[config.mk]
export PLATFORM = asap7
export DESIGN_NAME = bus_fifo
export DESIGN_NICKNAME = d
export VERILOG_FILES = /design/src/rtl/bus_fifo.sv
export SDC_FILE = /design/constraint.sdc
export NUM_CORES = 1
export LEC_CHECK = 0
export ABC_AREA = 1
export BUFFER_PORTS_ARGS = -buffer_cell BUFx2_ASAP7_75t_R
export CAP_MARGIN = 10
export CORE_UTILIZATION = 50
export CORNER = BC
export DETAILED_ROUTE_END_ITERATION = 10
export PLACE_DENSITY_LB_ADDON = 0.08
export SYNTH_ARGS = -nofsm -noshare
export SYNTH_HDL_FRONTEND = slang
export SYNTH_SLANG_ARGS = --single-unit
export TNS_END_PERCENT = 100
[constraint.sdc]
# times in ps, capacitances in fF
create_clock -name clk -period 200 [get_ports clk]
set_input_delay 40 -clock clk [delete_from_list [all_inputs] [get_ports clk]]
set_output_delay 40 -clock clk [all_outputs]
set_load 2 [all_outputs]
[src/rtl/bus_fifo.sv]
// Synchronous valid/ready FIFO with occupancy count, synchronous flush and a sticky
// overflow flag. Storage is a register array; pointers wrap modulo DEPTH (power of two).
module bus_fifo #(
  parameter int unsigned WIDTH = 5,
  parameter int unsigned DEPTH = 4
) (
  input  logic                           clk,
  input  logic                           rst_n,
  input  logic                           in_valid,
  output logic                           in_ready,
  input  logic [WIDTH-1:0]               in_data,
  output logic                           out_valid,
  input  logic                           out_ready,
  output logic [WIDTH-1:0]               out_data,
  input  logic                           flush,
  output logic [$clog2(DEPTH+1)-1:0]     count,
  output logic                           ovf
);

  localparam int unsigned PtrW = $clog2(DEPTH);
  localparam int unsigned CntW = $clog2(DEPTH + 1);

  logic [WIDTH-1:0] mem_q [DEPTH];
  logic [PtrW-1:0]  wptr_q, wptr_d;
  logic [PtrW-1:0]  rptr_q, rptr_d;
  logic [CntW-1:0]  count_q, count_d;
  logic             ovf_q, ovf_d;
  logic             full, empty, push, pop;

  assign full      = (count_q == CntW'(DEPTH));
  assign empty     = (count_q == '0);
  assign in_ready  = ~full;
  assign out_valid = ~empty;
  assign out_data  = mem_q[rptr_q];
  assign count     = count_q;
  assign ovf       = ovf_q;

  // Flush overrides both handshakes, including the storage write.
  assign push = in_valid & ~full & ~flush;
  assign pop  = out_ready & ~empty & ~flush;

  always_comb begin
    wptr_d  = wptr_q;
    rptr_d  = rptr_q;
    count_d = count_q;
    ovf_d   = ovf_q;
    if (flush) begin
      wptr_d  = '0;
      rptr_d  = '0;
      count_d = '0;
    end else begin
      if (push) wptr_d = wptr_q + PtrW'(1);
      if (pop)  rptr_d = rptr_q + PtrW'(1);
      if (push && !pop) begin
        count_d = count_q + CntW'(1);
      end else if (pop && !push) begin
        count_d = count_q - CntW'(1);
      end
      if (in_valid && full) ovf_d = 1'b1;
    end
  end

  always_ff @(posedge clk or negedge rst_n) begin
    if (!rst_n) begin
      wptr_q  <= '0;
      rptr_q  <= '0;
      count_q <= '0;
      ovf_q   <= 1'b0;
    end else begin
      wptr_q  <= wptr_d;
      rptr_q  <= rptr_d;
      count_q <= count_d;
      ovf_q   <= ovf_d;
    end
  end

  // Storage is intentionally not reset.
  always_ff @(posedge clk) begin
    if (push) mem_q[wptr_q] <= in_data;
  end

endmodule

### Word level (Yosys, flattened, before mapping)

Memories as Yosys holds them, arrays and structs flattened.
Cells that the tools add are included.

* flip-flop bits (word level): 8
* output and inout port bits: 11
* input port bits: 10
* memories: 1
* RAM bits: 20

Memories
* mem_q: depth 4, width 5, read ports 1, clocked after Yosys merged registers in 0, wr ports 1, line 23 `logic [WIDTH-1:0] mem_q [DEPTH];`

* multiplexer cells: 9
* bitwise operators: 7
* reductions and logical operators: 10
* equality and inequality tests: 1
* add/subtract/negate cells: 4

Operators with widths (count)
* $mux 3: 3
* $mux 2: 4
* $add 2x1->2 const B: 2
* $and 1x1->1: 4
* $reduce_bool 2->1: 2
* $add 3x1->3 const B: 1
* $eq 3x3->1 const B: 1
* $logic_and 1x1->1: 3
* $logic_not 3->1: 1
* $not 1->1: 3
* $reduce_bool 3->1: 1
* $sub 3x1->3 const B: 1
* $logic_not 1->1: 2
* $mux 1: 2
* $reduce_and 2->1: 1

### Depth between registers and ports, before layout

Gate-level depths: netlist of the first run.

* depth after elaboration: 9
* depth in mapped cells: 9
* gate-level depth less buffers: 8

### Worst setup path after synthesis of the first run

No wires, ideal clock.

* path type: register to register
* start point: reg count_q[2], in the netlist count[2]
* end point: reg count_q[2], in the netlist count[2]
* data arrival time: 179.4 ps
* path slack: 5.7 ps
* library setup time: 14.9 ps
* required time: 185.1 ps
* cell stages (with the launch flop): 8
* path buffers: 0
* cells stage by stage: DFFASRHQNx1 -> INVx3 -> AOI21x1 -> NAND2x2 -> OAI21x1 -> NAND2x1 -> OAI21x1 -> NOR2x2

* word-level cells in the longest chain between the ends: 8
* elaborated cells on any way between the ends: 18
* those cells by class: add/sub: 2; eq/ne: 1; mux: 3; bitwise: 6; reduce/logical: 6

Ends and longest elaborated chain
* start: declaration: line 26 `logic [CntW-1:0] count_q, count_d;`
* start signal: assignment: line 72 `count_q <= count_d;`
* $logic_not 3->1: line 31 `assign empty = (count_q == '0);`
* $not 1->1: line 40 `assign pop = out_ready & ~empty & ~flush;`
* $and 1x1->1 (2 in series): line 40
* $logic_not 1->1: line 54 `if (push && !pop) begin`
* $logic_and 1x1->1: line 54
* $mux 3: line 54
* $mux 3: line 47 `if (flush) begin`

Several ways; a longest one is shown, not always the timed one. The select of a mux whose other input is x is not followed.
A chain may end at the register's enable or synchronous reset.

### Worst setup path after layout of the first run

* start point: reg rptr_q[0]
* end point: out out_data[2]

* word-level cells in the longest chain between the ends: 1

Ends and longest elaborated chain
* start: declaration: line 25 `logic [PtrW-1:0] rptr_q, rptr_d;`
* start signal: assignment: line 71 `rptr_q <= rptr_d;`
* $mem_v2 4x5
* end: declaration: line 14 `output logic [WIDTH-1:0] out_data,`

Every way passes these cells.

==> results of run 1 <==
## cells by family (layout without fill, tap and decap cells)
group / count (synthesis) / in the layout / share of synthesized area (%)
simple gates: 49 / 49 / 23.18
flops: 28 / 28 / 42.58
other cells: 1 / 8 / 0.2101
compound gates: 57 / 57 / 26.68
buf+inv: 18 / 49 / 7.353
## cell usage after synthesis
cell type	number	area, µm²
BUFx6f	3	0.4374
BUFx12f	1	0.2624
AO21x2	14	1.429
NOR2x1	24	2.100
AND3x1	2	0.1750
OA21x2	3	0.3062
INVx8	1	0.1458
NAND2x1	12	1.050
NOR2x2	3	0.4374
DFFASRHQNx1	8	3.033
DFFHQNx1	20	5.832
AO21x1	29	2.537
AND2x2	2	0.1750
NAND2x2	3	0.4374
AND2x4	2	0.2916
OAI21x1	8	0.9331
INVx3	1	0.07290
INVx1	9	0.3937
AOI21x1	3	0.3499
TIEHIx1	1	0.04374
NAND3x1	1	0.1604
BUFx2	3	0.2187
## timing repair
| action | in CTS | in global routing |
|---|---|---|
| cloned | 0 | 1 |
| gates resized for setup | 1 | 8 |
| pin swaps | 0 | 7 |
| hold buffers | 1 | 0 |
| endpoints found under the hold margin | 8 | 0 |
| endpoints found under the setup margin | 5 | 5 |
| setup buffers | 0 | 3 |
## final timing paths
| kind | startpoint | to | cells after the start |
|---|---|---|---|
| max in group asynchronous | rst_n | rptr_q[1]$_DFFE_PN0P_ | 2 |
| max | rptr_q[0]$_DFFE_PN0P_ | out_data[2] | 5 |
| min | rst_n | wptr_q[0]$_DFFE_PN0P_ | 2 |
| min reg2reg | ovf$_DFFE_PN0P_ | ovf$_DFFE_PN0P_ | 1 |
| min in group clk | in_data[1] | mem_q[3][1]$_DFFE_PP_ | 2 |
| max reg2reg | count[2]$_DFFE_PN0P_ | count[0]$_DFFE_PN0P_ | 7 |
## layout make-up
class	instances	area (µm²)	share of cell area [%]
clock buffer	3	0.2187	0.8829
clock inverter	1	0.07290	0.2943
inverter	11	0.6415	2.590
multi-input combinational	106	10.38	41.91
sequential	28	8.865	35.79
tap	46	1.341	5.415
tie	8	0.3499	1.413
timing repair buffer	34	2.901	11.71
## flip-flops by register name, summed over array words and instances, names as in the netlist
| signal | count |
|---|---|
| count | 3 |
| ovf | 1 |
| wptr_q | 2 |
| mem_q | 20 |
| rptr_q | 2 |
## per-stage QoR
step	power, mW	hold slack (ps)	worst slack [ps]	util, %	std cells
finish	1.013	4.700	-12.78	62.08	237
global route	1.046	3.411	-18.45	62.08	237
CTS	0.9905	4.914	-13.90	60.87	233
detailed placement	0.9048	39.56	5.782	59.92	228
global placement	0.8988	40.65	5.363	59.92	228
floorplan	0.8039	23.10	5.684	-	160
## layer usage
metal | vias up | GRT usage, % | wire (µm)
M1 | 567 | - | -
M2 | 737 | 16.64 | 152
M3 | 62 | 11.67 | 170
M4 | 17 | 1.981 | 34
M5 | 0 | 2.773 | 16
M6 | 0 | 0 | 0
M7 | - | 0 | 0
## cells in the final DEF, fill, tap and decap left out, types with 8 or more instances in the layout
cell type,instances
TIEHIx1,8
AO21x2,14
NOR2x1,24
DFFASRHQNx1,8
INVx1,8
BUFx3,14
AO21x1,29
OAI21x1,8
BUFx2,20
NAND2x1,12
DFFHQNx1,20
## worst max-delay path, stage by stage (launching register included)
cell,delay (ps)
DFFASRHQNx1,59
BUFx6f,21
AO21x1,15
AO21x1,17
NAND2x1,8
BUFx3,14
## power by group
part | switching, mW | internal (mW) | total [mW]
registers | 0.0664 | 0.351 | 0.418
logic | 0.233 | 0.273 | 0.506
clock network | 0.0654 | 0.0237 | 0.0891
==> out/qor.yml, run 1 <==
run_status:
  outcome: "finished, violations left"
  violations: "negative setup slack"
logic_synthesis:
  synth-seq-cells: 28
  synth_area_per_cell_um2: 0.1361
  yosysSeqAreaShare_pct: 42.58
  syn_inst: 153
  yosysUniqueCellTypes: 22
  ys_warn_count: 1
  netlist_area_um2: 20.82
die:
  initial_utilization_pct: 52.17
  core-area_um2: 39.91
  die_y_um: 8.452
  io-pin-count: 21
  rows: 23
  die_area_um2: 71.44
  dieWidth_um: 8.452
timing:
  tightest_slew_ps: 67.79
  finClkSkew_ps: 2.297
  finalSetupViolCount: 5
  drv_slew: 0
  clock.fmax_mhz: 4700
  tns_ps: -58.78
  rsz0062_at_grt: "yes"
  finalHoldViolations: 0
  period_needed_ps: 212.8
  relSlewSlack_pct: 78.82
  finalCritPeriodShare_pct: 106.4
  fin_ws_ps: -12.78
cts:
  clockRootBuffer: "BUFx2"
  clk_latency_ps: 38
  clkSlewWorstSetupHoldPaths_ps: 33
  cts.sinks: 28
  clockBufferDepth: 2
  cts_tree: "done"
  h-tree-depth: 1
  cts_buffers: 3
power_and_ir_drop:
  power_density_mw_per_mm2: 40890
  p_leak_nw: 13.95
  ir_drop_mv: 11.41
routing:
  ant_nets: 0
  routed_via_density: 5.835
  drt-initial-drc-count: 27
  vias: 1383
  wl_per_cell_um: 1.574
  drt_pre_antenna_iters: 2
  wirelength_um: 373
  remaining_drc_errors: 0
worst_setup_path:
  cp_max_fo: 5
  crit_arrival_ps: 173
  crit_path_start_kind: "flop"
  worstSetupPathType: "flop to output pin"
  cp.required_ps: 160
  reg2reg_setup_slack_ps: 16
  end_kind: "output pin"
global_route:
  grt_pass1_vias: 1280
  grt_pass1_wl_um: 584
  grt_max_degree: 17
  grt-ovfl-total: 0
  globalRouteTotalUtil_pct: 6.696
finish:
  fillCellCount: 232
  areaGrowthSynthToFinish_pct: 18.98
  nets: 202
  drive_gt1_share_pct: 35.60
  final_area_um2: 24.77
  antennaDiodeCount: 0
placement:
  place.gp.congestion: 0.5718
  port_buffers: 20
  hpwl_um: 272.1
  place_area_um2: 23.91
worst_hold_path:
  hold_path_class: "input port to async pin"
flow_run:
  cap_viol_max_count: 0
(Power assumes the default switching activity.)
==> run 2, diff against run 1 <==
- CORE_ASPECT_RATIO: unset -> 2
- CORE_MARGIN: unset -> 1.5
==> out/qor.yml, run 2 (same netlist as run 1, synthesis figures left out) <==
run_status:
  outcome: "finished, violations left"
  violations: "negative setup slack"
die:
  core-area_um2: 40.42  # +1.3%
  rows: 33  # +43%
  die_area_um2: 91.68  # +28%
  dieWidth_um: 7.562  # -11%
  die_y_um: 12.12  # +43%
  io-pin-count: 21  # unchanged
  initial_utilization_pct: 51.51  # -0.66 points
global_route:
  grt_max_degree: 16  # -1
  grt_pass1_wl_um: 630  # +7.9%
  globalRouteTotalUtil_pct: 5.264  # -1.4 points
  grt-ovfl-total: 0  # unchanged
  grt_pass1_vias: 1362  # +6.4%
worst_setup_path:
  end_kind: "output pin"
  cpMostUsedCell: "AO21x1"
  crit_arrival_ps: 171  # -2 ps
  reg2reg_setup_slack_ps: 11  # -5 ps
  reg2reg_depth: 7  # unchanged
  reg2reg_to: "count[0]$_DFFE_PN0P_"
  path_cells: "BUFx6f > AO21x1 > AO21x1 > NAND2x1 > BUFx3"
  rr_startpoint: "count[2]$_DFFE_PN0P_"
  cp.required_ps: 160  # about the same
  cp_slowest_cell: "DFFASRHQNx1"
  cp_slowest_stage_delay_ps: 58  # about the same
  cp_max_fo: 5  # unchanged
  crit_path_start_kind: "flop"
  worstSetupPathType: "flop to output pin"
routing:
  drt_pre_antenna_iters: 2  # unchanged
  remaining_drc_errors: 0  # unchanged
  ant_nets: 0  # unchanged
  drt-initial-drc-count: 30  # +11%
  wl_per_cell_um: 1.523  # -3.2%
  vias: 1381  # -0.14%
  routed_via_density: 5.353  # -8.3%
  wirelength_um: 393  # +5.4%
timing:
  finClkSkew_ps: 4.748  # +2.451 ps
  finalHoldViolations: 0  # unchanged
  rsz0062_at_grt: "yes"
  finalSetupViolCount: 5  # unchanged
  relSlewSlack_pct: 78.93  # +0.12 points
  tightest_slew_ps: 67.42  # -0.3708 ps
  drv_slew: 0  # unchanged
  finalCritPeriodShare_pct: 105.6  # -0.81 points
  period_needed_ps: 211.2  # -1.621 ps
  clock.fmax_mhz: 4736  # +0.77%
  fin_ws_ps: -11.16  # +1.621 ps
finish:
  layout.cells.most_common_list: "29 x AO21x1, 24 x NOR2x1, 20 x DFFHQNx1"
  drive_gt1_share_pct: 35.94  # +0.34 points
  multiInputGateArea_um2: 10.38  # unchanged
  antennaDiodeCount: 0  # unchanged
  layout.cells.most_common: "AO21x1"
  nets: 203  # +0.50%
  regArea_um2: 8.865  # unchanged
  largest_reg_flops: 20  # unchanged
  regMostFlops: "mem_q"
  final_core_util_pct: 63.24  # +1.2 points
  final_area_um2: 25.56  # +3.2%
  fillCellCount: 238  # +2.6%
  areaGrowthSynthToFinish_pct: 22.76
cts:
  h-tree-depth: 1  # unchanged
  clockRootBuffer: "BUFx2"
  cts_buffers: 3  # unchanged
  clkSlewWorstSetupHoldPaths_ps: 35  # +2 ps
  cts_tree: "done"
  cts.sinks: 28  # unchanged
  clockBufferDepth: 2  # unchanged
  clk_latency_ps: 39  # about the same
flow_run:
  cap_viol_max_count: 0  # unchanged
worst_hold_path:
  hold_path_class: "input port to async pin"
placement:
  port_buffers: 20  # unchanged
  post-place-ws_ps: 2.317  # -3.465 ps
  hpwl_um: 310  # +14%
  place_area_um2: 24.49  # +2.4%
  place.gp.congestion: 0.5844  # +2.2%
power_and_ir_drop:
  p_leak_nw: 14.21  # +1.8%
  ir_drop_mv: 11.12  # -2.6%
  power_density_mw_per_mm2: 40160  # -1.8%
## run 2: cell types whose count changed in the layout (fill, tap and decap cells not counted), sizes merged
cell  delta
INV      -1
BUF      +2
## run 2: final cells by class
type / instances / share of cell area (%)
tie cells: 8 / 1.369
well taps: 66 / 7.530
inverters: 11 / 2.510
flip-flops and latches: 28 / 34.68
clock buffers: 4 / 1.312
multi-input cells: 106 / 40.62
repair buffers: 35 / 11.98
## run 2: worst max-delay path by stage
stage	startpoint	end	slack, ps
final	rptr_q[0]$_DFFE_PN0P_	out_data[4]	-11
after global routing	rptr_q[0]$_DFFE_PN0P_	out_data[4]	-20
after CTS	rptr_q[0]$_DFFE_PN0P_	out_data[4]	-14
after detailed placement	flush	mem_q[1][1]$_DFFE_PP_	2
after global placement	flush	mem_q[1][1]$_DFFE_PP_	5
after floorplan	count[2]$_DFFE_PN0P_	count[2]$_DFFE_PN0P_	6
## run 2: where the power goes
part | internal, mW | switching, mW | leakage (nW)
combinational | 0.280 | 0.230 | 10.1
clock | 0.0327 | 0.0631 | 0.217
sequential | 0.351 | 0.0691 | 3.88
total | 0.664 | 0.363 | 14.2
## run 2: stage by stage
step                      hold slack [ps]  TNS (ps)  std cells  power (mW)
after floorplan                     23.10         0        160      0.8039
after global placement              39.32         0        248      0.9009
after detailed placement            39.95         0        248      0.9058
after CTS                           5.388    -65.61        253      0.9981
after global routing                3.388    -95.76        258       1.063
final                               4.529    -53.62        258       1.027
## run 2: metal layers
layer | wire [µm] | GRT usage [%] | share of wire [%] | vias to the layer above
M1 | - | - | - | 569
M2 | 126 | 8.971 | 32 | 747
M3 | 228 | 12.49 | 58 | 49
M4 | 22 | 1.557 | 5.6 | 16
M5 | 15 | 2.136 | 3.8 | 0
M6 | 0 | 0 | 0 | 0
M7 | 0 | 0 | 0 | -
## run 2: critical path, delay by kind of cell (launching register included)
kind,cells,cell delay (ps)
AND/OR/NAND/NOR,1,8
AO/OA/AOI/OAI,2,32
buffers and inverters,2,34
flip-flops,1,58
## run 2: what timing repair did
item                                    CTS  global route
pin swaps                                 0             7
gates cloned                              0             1
gates resized for setup                   1            10
hold buffers                              1             0
endpoints found under the setup margin    5             5
setup buffers                             0             4
endpoints found under the hold margin     8             0
